==> src/rtl/ucomb_arbiter.sv <==
// Two-requester arbiter in front of a single ucomb gate bank: accept, drive, capture, respond.
// Build option: define UCOMB_ARB_FIXED_PRIO_EN to make requester 0 always win ties.
module ucomb_arbiter (
    input  logic        clk,
    input  logic        rst_n,
    input  logic        req0_valid,
    output logic        req0_ready,
    input  logic [26:0] req0_data,
    output logic        rsp0_valid,
    input  logic        rsp0_ready,
    output logic [5:0]  rsp0_data,
    input  logic        req1_valid,
    output logic        req1_ready,
    input  logic [26:0] req1_data,
    output logic        rsp1_valid,
    input  logic        rsp1_ready,
    output logic [5:0]  rsp1_data,
    output logic [26:0] uc_in,
    input  logic [5:0]  uc_out,
    output logic        busy,
    output logic        grant
);

    typedef enum logic [1:0] {IDLE, DRIVE, CAPTURE, RESP} state_t;

    state_t      state, state_nxt;
    logic        prio;
    logic        grant_q;
    logic        win;
    logic        accept;
    logic        rsp_done;
    logic [26:0] uc_in_p0;
    logic [5:0]  result_p1;

    always_ff @(posedge clk or negedge rst_n) begin
        if (!rst_n) begin
            state <= IDLE;
        end else begin
            state <= state_nxt;
        end
    end

    // Winner is the favoured requester if it is valid, otherwise the other one.
    always_comb begin
        state_nxt  = state;
        win        = prio ? req1_valid : ~req0_valid;
        accept     = 1'b0;
        rsp_done   = 1'b0;
        req0_ready = 1'b0;
        req1_ready = 1'b0;
        rsp0_valid = 1'b0;
        rsp1_valid = 1'b0;
        case (state)
            IDLE: begin
                if (req0_valid || req1_valid) begin
                    accept     = 1'b1;
                    req0_ready = ~win;
                    req1_ready = win;
                    state_nxt  = DRIVE;
                end
            end
            DRIVE:   state_nxt = CAPTURE;
            CAPTURE: state_nxt = RESP;
            RESP: begin
                rsp0_valid = ~grant_q;
                rsp1_valid = grant_q;
                rsp_done   = grant_q ? rsp1_ready : rsp0_ready;
                if (rsp_done) begin
                    state_nxt = IDLE;
                end
            end
            default: state_nxt = IDLE;
        endcase
    end

    always_ff @(posedge clk or negedge rst_n) begin
        if (!rst_n) begin
            grant_q <= 1'b0;
        end else if (accept) begin
            grant_q <= win;
        end
    end

`ifdef UCOMB_ARB_FIXED_PRIO_EN
    assign prio = 1'b0;
`else
    always_ff @(posedge clk or negedge rst_n) begin
        if (!rst_n) begin
            prio <= 1'b0;
        end else if (rsp_done) begin
            prio <= ~grant_q;
        end
    end
`endif

    // Stage p0: operand register feeding the bank, held until the next accept.
    always_ff @(posedge clk or negedge rst_n) begin
        if (!rst_n) begin
            uc_in_p0 <= '0;
        end else if (accept) begin
            uc_in_p0 <= win ? req1_data : req0_data;
        end
    end

    // Stage p1: bank result captured after one full settle cycle.
    always_ff @(posedge clk or negedge rst_n) begin
        if (!rst_n) begin
            result_p1 <= '0;
        end else if (state == CAPTURE) begin
            result_p1 <= uc_out;
        end
    end

    assign uc_in     = uc_in_p0;
    assign rsp0_data = result_p1;
    assign rsp1_data = result_p1;
    assign busy      = (state != IDLE);
    assign grant     = grant_q;

endmodule

==> config.mk <==
export PLATFORM = asap7
export DESIGN_NAME = ucomb_arbiter
export DESIGN_NICKNAME = d
export VERILOG_FILES = /design/src/rtl/ucomb_arbiter.sv
export SDC_FILE = /design/constraint.sdc
export NUM_CORES = 1
export LEC_CHECK = 0
export ABC_AREA = 0
export BUFFER_PORTS_ARGS = -buffer_cell BUFx2_ASAP7_75t_R
export CAP_MARGIN = 30
export CORE_ASPECT_RATIO = 1.1
export CORE_MARGIN = 2
export CORE_UTILIZATION = 38
export CORNER = BC
export DETAILED_ROUTE_END_ITERATION = 6
export GPL_ROUTABILITY_DRIVEN = 0
export PLACE_DENSITY_LB_ADDON = 0.15
export SYNTH_ARGS = -nofsm -noshare
export SYNTH_HDL_FRONTEND = slang
export SYNTH_SLANG_ARGS = --single-unit
export TNS_END_PERCENT = 1
==> constraint.sdc <==
# times in ps, capacitances in fF
create_clock -name clk -period 190 [get_ports clk]
set_clock_uncertainty 5 [all_clocks]
set_input_delay 47.5 -clock clk [delete_from_list [all_inputs] [get_ports clk]]
set_output_delay 47.5 -clock clk [all_outputs]
set_load 1 [all_outputs]
==> summary.txt, run 1 <==
Finish
  – Antenna diodes: 0
  – Layout Nets: about 390
  – Share of cells above drive strength 1: between 50% and 60%
  – Filler cell count in the final layout: 394
  – Storage cell area: about 14 sq um
  – P&R area growth vs syn: 44.6%
  – Multi-input gate area: slightly above 9 sq um

Critical path
  – R2R depth: 6
  – Critical path origin: state[1]
  – Reg2reg end: uc_in[16]
  – WP data required: 138 ps
  – Reg-to-Reg Start: state[1]
  – Setup CP Type: reg -> out
  – Largest fanout on the critical path: 3
  – Crit start category: flop
  – Critical path capture point type: primary output
  – R2r setup slk: approximately 12 ps
  – Critical path arrival: 146 ps

Power
  – Lkg Pwr: 0.0169 uW
  – Power Internal: 935 uW
  – Clk pwr share: ~11%
  – PwrDens: 37100 mW/mm^2
  – Combinational fraction of design power: ~49%
  – Worst IR Drop VDD: slightly below 6 mV
  – Switch share: roughly 33%
  – Sw Pwr: 470 uW
  – Sequential fraction of design power: between 30% and 40%

Clock network
  – Skew-Pair Late Insertion Delay: approximately 38 ps
  – CTS clk-pin slew, worst paths: 23 ps
  – CTS tree: done
  – Clock Sinks: 37
  – CTS HTree Levels: 2
  – Total CTS buffers: 5
  – Longest Clk Path Bufs: 2
  – CTS root buffer: BUFx2

Flow run
  – Max Cap Viol: 0

Synthesis
  – YS warnings: 1
  – Library cells used by synthesis: 19
  – Seq/Total Area, Yosys: a little over half
  – Yosys reg bits: 37
  – Cells after Synth: 175
  – Avg Inst Size Synth: about 0.15 sq um
  – Mapped cell area: 26.2 sq um

Hold path
  – Worst Hold Endpoint: rsp0_data[2]
  – Hold depth: 2
  – Worst hold path type: in -> reg
  – Min-Delay Startpoint: uc_out[2]

Place
  – I/O Buffers: 110
  – Pre-CTS setup slack: 21.3 ps
  – DP HPWL: between 600 and 700 um

STA
  – Fin crit share: 105%
  – Least-Margin Pin Slew: 126 ps
  – Pins Over Slew Limit: 0
  – Fmax achieved: 5030 MHz
  – Fin worst setup slack: -8.65 ps
  – Hold_ws: ~15 ps
  – Worst rel slew slack: 60.6%
  – RSZ-0062 raised after global routing: yes
  – Final Setup Violations: 4
  – Hold Fails Final Rpt: 0
  – Fin crit period: 199 ps

GRT
  – Largest net degree at the start of global routing: 38
  – Number of global-route vias before repair: ~2100
  – First-pass GRT wire length: around 1.1 mm
  – GRT overflow: 0
  – Total GRT Usage: roughly 6%

Routing
  – DR vias: 2211
  – Drt pass-1 iters: 4
  – Remaining antenna violation count: 0
  – DRT iter0 DRCs: ~120
  – Detailed-route wire length per cell: between 1.5 and 2 um
  – Detailed Route WL: 743 um
  – Vias per std cell: between 5 and 6
  – Number of remaining DRC errors: 0

Run status
  – Status: finished with violations
  – Failing checks: setup timing

Die
  – Initial Utilization: between 30% and 40%
  – Die X: 11.9 um
  – I/O Pins: 111
  – # rows: 31
  – Total Die Area: about 150 sq um
  – Die height: roughly 13 um
  – Core outline area: around 66 sq um
## through the flow
stage	total power (uW)	TNS (ps)	cells	utilization [%]	instance area, sq um
global route	1470	-52.6	385	57.8	37.9
CTS	1410	-34.8	384	57.6	37.8
detailed placement	1260	0	376	56.5	37.0
finish	1400	-26.2	385	57.8	37.9
floorplan	996	0	211	-	27.8
global placement	1250	0	376	56.5	37.0
## power by group through the flow
| stage | clock network, uW | registers (uW) | logic (uW) |
|---|---|---|---|
| after detailed placement | 0 | 570 | 685 |
| final | 157 | 561 | 687 |
| after global routing | 168 | 569 | 732 |
| after global placement | 0 | 569 | 680 |
| after floorplan | 0 | 571 | 426 |
| after CTS | 160 | 560 | 693 |
## logic make-up (layout without fill, tap and decap cells)
group                  count (synthesis)  in the layout  share of synthesized area, %
AOI/OAI and AO/OA                     40             40                          20.2
buffers and inverters                 53            165                          11.1
DFF                                   37             37                          53.6
other                                  1             37                         0.167
and+or+nand+nor                       44             44                          14.9
## how the worst max path moves through the flow
stage	to	slack (ps)	cells past startpoint
2_1_floorplan	req1_ready	5	4
3_3_place_gp	uc_in[13]	23	6
3_5_place_dp	uc_in[15]	21	6
4_1_cts	req0_ready	-11	3
5_1_grt	req0_ready	-14	3
6_report	req0_ready	-9	3
## routing by layer
metal / routed length (um) / vias up / track usage, %
M7: 0 / - / 0
M6: 0 / 0 / 0
M5: 96 / 2 / 4.59
M4: 92 / 71 / 3.52
M3: 303 / 172 / 9.80
M2: 252 / 1139 / 11.5
M1: - / 827 / -
## layout make-up
cell class	count	area share (%)
timing repair buffer	119	23.4
clock buffer	7	1.62
inverter	39	4.58
tie	37	4.27
tap	62	4.77
sequential	37	37.0
multi-input combinational	84	24.3
## sequential cells by signal, summed over array words and instances, names as in the netlist
register,count
uc_in,27
prio,1
grant,1
rsp0_data,6
state,2
## Yosys cell counts
master | instances | share of area, %
AND2x4 | 1 | 0.56
OA211x2 | 1 | 0.45
BUFx3 | 2 | 0.67
AOI21x1 | 3 | 1.3
OR2x2 | 1 | 0.33
AND3x1 | 1 | 0.33
BUFx2 | 10 | 2.8
OR3x1 | 2 | 0.67
AND2x2 | 32 | 11
AOI211x1 | 1 | 0.67
OA21x2 | 1 | 0.39
NOR2x1 | 7 | 2.3
TIEHIx1 | 1 | 0.17
DFFASRHQNx1 | 37 | 54
INVx1 | 38 | 6.3
INVx2 | 1 | 0.22
AO221x1 | 27 | 15
AO21x1 | 7 | 2.3
BUFx6f | 2 | 1.1
## what timing repair did
| item | in CTS | in global routing |
|---|---|---|
| cloned | 0 | 0 |
| pin swaps | 4 | 1 |
| hold endpoints to repair | 0 | 0 |
| hold buffers | 0 | 0 |
| resized for setup | 4 | 1 |
| setup endpoints to repair | 4 | 5 |
| setup buffers | 1 | 1 |
## worst max-delay path, stage by stage (launching register included)
cell	delay [ps]
DFFASRHQNx1	47
AND2x4	20
OA211x2	27
BUFx3	14
## cells in the final DEF, fill, tap and decap left out, drive strengths merged
cell and count:
AND2 33, AND3 1, AO21 7, AO221 27, AOI21 3, AOI211 1
BUF 126, DFFASRHQN 37, INV 39, NOR2 7, OA21 1, OA211 1
OR2 1, OR3 2, TIEHI 37
Note: power is estimated with default switching activity, not from simulation.
==> inputs of run 2 (changes only) <==
--- a/config.mk
+++ b/config.mk
@@ -6,6 +6,7 @@
 export NUM_CORES = 1
 export LEC_CHECK = 0
 export ABC_AREA = 0
+export ABC_CLOCK_PERIOD_IN_PS = 190
 export BUFFER_PORTS_ARGS = -buffer_cell BUFx2_ASAP7_75t_R
 export CAP_MARGIN = 30
 export CORE_ASPECT_RATIO = 1.1
@@ -15,6 +16,7 @@
 export DETAILED_ROUTE_END_ITERATION = 6
 export GPL_ROUTABILITY_DRIVEN = 0
 export PLACE_DENSITY_LB_ADDON = 0.15
+export RECOVER_POWER = 100
 export SYNTH_ARGS = -nofsm -noshare
 export SYNTH_HDL_FRONTEND = slang
 export SYNTH_SLANG_ARGS = --single-unit
==> summary.txt, run 2 (same netlist as run 1, synthesis figures left out) <==
Power
  – Sequential fraction of design power: 40.0% (was 39.9%)
  – Combinational fraction of design power: 48.8% (was 48.9%)
  – Power Internal: 933 uW (was 935 uW)
  – Sw Pwr: 469 uW (was 470 uW)
  – PwrDens: 37100 mW/mm^2 (about the same)
  – Pwr Total: 1400 uW (about the same)
  – Worst IR Drop VDD: 5.86 mV (was 5.92 mV)
  – Switch share: 33.5% (was 33.4%)
  – Lkg Pwr: 0.0168 uW (was 0.0169 uW)
  – Clk pwr share: 11.2% (about the same)

Place
  – Pre-CTS setup slack: 21.3 ps (unchanged)
  – Placed Instances: 376 (unchanged)
  – DP HPWL: 611 um (unchanged)
  – I/O Buffers: 110 (unchanged)

GRT
  – First-pass GRT wire length: 1.12 mm (unchanged)
  – Number of global-route vias before repair: 2110 (unchanged)
  – Largest net degree at the start of global routing: 38 (unchanged)
  – Total GRT Usage: 5.87% (unchanged)
  – GRT overflow: 0 (unchanged)

Die
  – I/O Pins: 111 (unchanged)
  – Initial Utilization: 40.0% (unchanged)
  – # rows: 31 (unchanged)
  – Die X: 11.9 um (unchanged)
  – Core outline area: 65.5 sq um (unchanged)
  – Die height: 12.7 um (unchanged)
  – Total Die Area: 151 sq um (unchanged)

Critical path
  – WP data required: 138 ps (about the same)
  – Critical path capture point type: primary output (unchanged)
  – Crit path cell chain: AND2x4 > OA211x2 > BUFx3 (unchanged)
  – Critical path's slowest cell: DFFASRHQNx1 (unchanged)
  – Critical path origin: state[1] (unchanged)
  – Setup CP Type: reg -> out (unchanged)
  – Critical path arrival: 146 ps (about the same)
  – Reg-to-Reg Start: state[1] (unchanged)
  – Largest fanout on the critical path: 3 (unchanged)
  – Crit start category: flop (unchanged)
  – Crit path largest cell delay: 47 ps (about the same)

Finish
  – Largest register FFs: 27 (unchanged)
  – Most frequent cells in the layout: BUFx2 (114), INVx1 (37), DFFASRHQNx1 (37), TIEHIx1 (37), AND2x2 (32) (was BUFx2 (112), INVx1 (37), DFFASRHQNx1 (37), TIEHIx1 (37), AND2x2 (32))
  – Layout Nets: 389 (unchanged)
  – P&R area growth vs syn: 44.5% (was 44.6%)
  – Share of cells above drive strength 1: 50.8% (unchanged)
  – Commonest non-fill, non-tap cell in the layout: BUFx2 (unchanged)
  – Post-route insts no fill: 385 (unchanged)
  – Final core occ: 57.7% (was 57.8%)
  – Antenna diodes: 0 (unchanged)

Clock network
  – CTS clk-pin slew, worst paths: 23 ps (about the same)
  – CTS root buffer: BUFx2 (unchanged)
  – Cts hold-fix bufs: 0 (unchanged)
  – Skew-Pair Late Insertion Delay: 38 ps (about the same)
  – Longest Clk Path Bufs: 2 (unchanged)
  – Total CTS buffers: 5 (unchanged)
  – CTS tree: done (unchanged)
  – Clock Sinks: 37 (unchanged)
  – CTS HTree Levels: 2 (unchanged)

STA
  – Fin crit share: 105% (about the same)
  – RSZ-0062 raised after global routing: yes (unchanged)
  – Worst rel slew slack: 60.6% (unchanged)
  – Least-Margin Pin Slew: 126 ps (unchanged)
  – Fmax achieved: 5030 MHz (unchanged)
  – Pins Over Slew Limit: 0 (unchanged)
  – Fin worst setup slack: -8.65 ps (about the same)
  – Hold Fails Final Rpt: 0 (unchanged)
  – Final Setup Violations: 4 (unchanged)
  – Fin crit period: 199 ps (about the same)

Routing
  – Drt pass-1 iters: 4 (unchanged)
  – DRT iter0 DRCs: 122 (unchanged)
  – Remaining antenna violation count: 0 (unchanged)
  – DR vias: 2211 (unchanged)
  – Detailed Route WL: 744 um (was 743 um)
  – Vias per std cell: 5.74 (unchanged)
  – Detailed-route wire length per cell: 1.93 um (about the same)
  – Number of remaining DRC errors: 0 (unchanged)

Run status
  – Failing checks: setup timing (unchanged)
  – Status: finished with violations (unchanged)

Hold path
  – Worst hold path type: in -> reg (unchanged)
  – Min-Delay Startpoint: uc_out[2] (unchanged)

Flow run
  – Max Cap Viol: 0 (unchanged)
## run 2: cell count changes in the layout (fill, tap and decap cells not counted)
cell,change
BUFx3,-2
BUFx2,+2
## run 2: power groups by stage
stage / clock network, uW / registers (uW) / logic [uW]
after detailed placement: 0 / 570 / 685
final: 157 / 561 / 685
after floorplan: 0 / 571 / 426
after global placement: 0 / 569 / 680
after global routing: 168 / 569 / 730
after CTS: 160 / 560 / 693
## run 2: per-stage QoR
step | TNS, ps | cell area [sq um] | hold slack [ps]
after detailed placement | 0 | 37.0 | 39.7
after floorplan | 0 | 27.8 | 25.6
after global placement | 0 | 37.0 | 39.5
after global routing | -52.3 | 37.8 | 12.2
final | -25.8 | 37.8 | 14.8
after CTS | -34.8 | 37.8 | 14.2
## run 2: per-layer routing
layer | vias to the layer above | wire (um) | global-route usage [%]
M7 | - | 0 | 0
M6 | 0 | 0 | 0
M5 | 2 | 96 | 4.59
M4 | 71 | 92 | 3.52
M3 | 172 | 303 | 9.80
M2 | 1139 | 252 | 11.5
M1 | 827 | - | -
## run 2: layout make-up
class	instances	area (sq um)
flip-flops and latches	37	14.0
tie cells	37	1.62
inverters	39	1.74
multi-input cells	84	9.20
repair buffers	119	8.84
fillers	394	27.7
clock buffers	7	0.612
well taps	62	1.81
## run 2: final timing paths
path / to / slack (ps) / depth (start not counted)
max: req0_ready / -9 / 3
min: rsp0_data[2] / 15 / 2
max reg2reg: uc_in[1] / 7 / 6
min reg2reg: prio / 39 / 1
max in group asynchronous: uc_in[25] / 128 / 1
min in group asynchronous: uc_in[8] / 20 / 1
## run 2: repair_timing
| item | 4_1_cts | 5_1_grt |
|---|---|---|
| gates resized for setup | 4 | 1 |
| pin swaps | 4 | 1 |
| setup endpoints to repair | 4 | 5 |
| gates cloned | 0 | 0 |
| setup buffers | 1 | 1 |
## run 2: worst max-delay path: cells and delay by family (launching register included)
family                 cells  cell delay (ps)
flip-flops                 1               47
AO/OA/AOI/OAI              1               27
AND/OR/NAND/NOR            1               20
buffers and inverters      1               14
==> inputs of run 3 (changes only) <==
--- a/config.mk
+++ b/config.mk
@@ -5,13 +5,12 @@
 export SDC_FILE = /design/constraint.sdc
 export NUM_CORES = 1
 export LEC_CHECK = 0
-export ABC_AREA = 0
-export ABC_CLOCK_PERIOD_IN_PS = 190
+export ABC_AREA = 1
 export BUFFER_PORTS_ARGS = -buffer_cell BUFx2_ASAP7_75t_R
 export CAP_MARGIN = 30
 export CORE_ASPECT_RATIO = 1.1
 export CORE_MARGIN = 2
-export CORE_UTILIZATION = 38
+export CORE_UTILIZATION = 40
 export CORNER = BC
 export DETAILED_ROUTE_END_ITERATION = 6
 export GPL_ROUTABILITY_DRIVEN = 0
==> summary.txt, run 3 <==
STA
  – RSZ-0062 raised after global routing: yes (unchanged)
  – Fin crit share: 113% (was 105%)
  – Fin worst setup slack: -25.2 ps (was -8.65 ps)
  – Final Setup Violations: 4 (unchanged)
  – Fin crit period: 215 ps (was 199 ps)
  – Hold_ws: 16.6 ps (was 14.8 ps)
  – Pins Over Slew Limit: 0 (unchanged)
  – Hold Fails Final Rpt: 0 (unchanged)
  – Sum Neg Setup Slack: -93.9 ps (was -25.8 ps)
  – Fmax achieved: 4650 MHz (was 5030 MHz)
  – Least-Margin Pin Slew: 126 ps (about the same)
  – Worst rel slew slack: 60.7% (was 60.6%)

Synthesis
  – Library cells used by synthesis: 21 (was 19)
  – Cells after Synth: 325 (was 175)
  – Xor/xnor share of the synthesized area: 0% (unchanged)
  – Count leader, synth: INVx1 (unchanged)
  – Seq/Total Area, Yosys: 34.8% (was 53.6%)
  – Largest family of logic cells by synthesized area: compound AO/OA/AOI/OAI gates (unchanged)
  – Adder-Cell Fraction of Synth Area: 0% (unchanged)
  – Post-synth top area cell: DFFASRHQNx1 (unchanged)
  – Commonest cells post-synth: INVx1 (94), AOI21x1 (56), DFFASRHQNx1 (37), NAND2x2 (33), NAND2x1 (31) (was INVx1 (38), DFFASRHQNx1 (37), AND2x2 (32), AO221x1 (27), BUFx2 (10))
  – Compound-gate portion of the synthesized area: 26.1% (was 20.2%)
  – Avg Inst Size Synth: 0.124 sq um (was 0.150 sq um)
  – Ys async rst share: 100% (unchanged)
  – Top cell type's share of synthesized area: 34.8% (was 53.6%)
  – Post-synthesis simple-gate area fraction: 21.9% (was 14.9%)
  – Yosys reg bits: 37 (unchanged)
  – Mapped cell area: 40.3 sq um (was 26.2 sq um)
  – Largest cells by area after synthesis: DFFASRHQNx1 (35%), AOI21x1 (16%), NAND2x2 (12%) (was DFFASRHQNx1 (54%), AO221x1 (15%), AND2x2 (11%))
  – Main synth FF type: DFFASRHQNx1 (unchanged)
  – YS warnings: 1 (unchanged)

Critical path
  – WP data required: 138 ps (about the same)
  – Critical path capture point type: primary output (unchanged)
  – R2R depth: 8 (was 6)
  – Critical path arrival: 163 ps (was 146 ps)
  – Largest fanout on the critical path: 9 (was 3)
  – Crit start category: flop (unchanged)
  – Setup CP Type: reg -> out (unchanged)

Routing
  – Detailed Route WL: 964 um (was 744 um)
  – DR vias: 3015 (was 2211)
  – DRT iter0 DRCs: 31 (was 122)
  – Number of remaining DRC errors: 0 (unchanged)
  – Remaining antenna violation count: 0 (unchanged)
  – Drt pass-1 iters: 2 (was 4)
  – Vias per std cell: 5.46 (was 5.74)
  – Detailed-route wire length per cell: 1.75 um (was 1.93 um)

GRT
  – GRT overflow: 0 (unchanged)
  – Total GRT Usage: 6.05% (was 5.87%)
  – Largest net degree at the start of global routing: 38 (unchanged)
  – Number of global-route vias before repair: 2985 (was 2110)
  – First-pass GRT wire length: 1.54 mm (was 1.12 mm)

Power
  – Lkg Pwr: 0.0262 uW (was 0.0168 uW)
  – Sequential fraction of design power: 28.1% (was 40.0%)
  – Switch share: 42.7% (was 33.5%)
  – Pwr Total: 1840 uW (was 1400 uW)
  – Power Internal: 1060 uW (was 933 uW)
  – Worst IR Drop VDD: 9.35 mV (was 5.86 mV)
  – Clk pwr share: 11.9% (was 11.2%)
  – Combinational fraction of design power: 60.0% (was 48.8%)
  – PwrDens: 35000 mW/mm^2 (was 37100 mW/mm^2)
  – Sw Pwr: 787 uW (was 469 uW)

Place
  – I/O Buffers: 110 (unchanged)
  – DP HPWL: 760 um (was 611 um)

Clock network
  – CTS clk-pin slew, worst paths: 27 ps (was 23 ps)
  – Clock Sinks: 37 (unchanged)
  – Total CTS buffers: 5 (unchanged)
  – Skew-Pair Late Insertion Delay: 40 ps (was 38 ps)
  – CTS root buffer: BUFx2 (unchanged)
  – Longest Clk Path Bufs: 2 (unchanged)
  – CTS tree: done (unchanged)
  – CTS HTree Levels: 2 (unchanged)

Finish
  – Filler cell count in the final layout: 618 (was 394)
  – Share of cells above drive strength 1: 37.6% (was 50.8%)
  – Commonest non-fill, non-tap cell in the layout: BUFx2 (unchanged)
  – P&R area growth vs syn: 30.4% (was 44.5%)
  – Largest register FFs: 27 (unchanged)
  – Most frequent cells in the layout: BUFx2 (114), INVx1 (93), AOI21x1 (56), DFFASRHQNx1 (37), TIEHIx1 (37) (was BUFx2 (114), INVx1 (37), DFFASRHQNx1 (37), TIEHIx1 (37), AND2x2 (32))
  – Layout Nets: 541 (was 389)
  – Antenna diodes: 0 (unchanged)

Die
  – Die X: 13.6 um (was 11.9 um)
  – Total Die Area: 197 sq um (was 151 sq um)
  – # rows: 38 (was 31)
  – Die height: 14.5 um (was 12.7 um)
  – I/O Pins: 111 (unchanged)
  – Core outline area: 97.5 sq um (was 65.5 sq um)
  – Initial Utilization: 41.4% (was 40.0%)

Run status
  – Status: finished with violations (unchanged)
  – Failing checks: setup timing (unchanged)

Flow run
  – Max Cap Viol: 0 (unchanged)

Hold path
  – Worst hold path type: in -> reg (unchanged)
  – Hold depth: 4 (was 2)
-- run 3: per-layer routing --
metal / GRT usage, % / wire (um) / share of wire, % / up-vias
M7: 0 / 0 / 0 / -
M6: 0 / 0 / 0 / 0
M5: 2.47 / 66 / 6.8 / 0
M4: 3.47 / 108 / 11 / 63
M3: 11.2 / 431 / 45 / 168
M2: 12.7 / 358 / 37 / 1565
M1: - / - / - / 1219
-- run 3: critical path, cell delays in order, from the launching register on --
cell	delay, ps
DFFASRHQNx1	52
BUFx2	28
NOR2x2	12
AND2x2	17
BUFx2	14
-- run 3: area by class of cell --
type                       instances  area [sq um]  share of cell area, %
tie                               37          1.62                   3.08
inverter                          96          4.30                   8.18
timing repair buffer             128          10.0                   19.0
sequential                        37          14.0                   26.7
tap                               76          2.22                   4.21
multi-input combinational        170          19.5                   37.0
clock buffer                       8         0.948                   1.80
-- run 3: power groups by stage --
stage	clock, uW	combinational, uW	sequential (uW)
floorplan	0	870	518
global placement	0	1100	527
detailed placement	0	1110	527
CTS	223	1120	518
global route	232	1170	525
finish	219	1110	518
-- run 3: stage by stage --
step / setup slack (ps) / utilization [%] / std cells / cell area [sq um]
after floorplan: 7.31 / - / 361 / 41.9
after global placement: 5.95 / 52.6 / 541 / 51.3
after detailed placement: 4.88 / 52.6 / 541 / 51.3
after CTS: -26.5 / 53.8 / 550 / 52.5
after global routing: -33.9 / 53.9 / 552 / 52.6
final: -25.2 / 53.9 / 552 / 52.6
-- run 3: path summary, 6_finish.rpt --
kind	startpoint	end	slack, ps
max reg2reg	prio	uc_in[15]	5
min reg2reg	rsp0_data[2]	rsp0_data[2]	45
min	rsp0_ready	state[0]	17
max in group asynchronous	rst_n	prio	132
min in group asynchronous	rst_n	uc_in[22]	23
max	state[0]	rsp0_valid	-25
-- run 3: logic make-up (layout without fill, tap and decap cells) --
group                  after synthesis  in the layout
buffers and inverters              117            232
AOI/OAI and AO/OA                   92             92
and+or+nand+nor                     78             78
DFF                                 37             37
other                                1             37
-- run 3: what timing repair did --
action / CTS / global route
hold buffers: 0 / 0
endpoints found under the setup margin: 4 / 5
resized for setup: 4 / 2
pin swaps: 0 / 5
setup buffers: 1 / 2
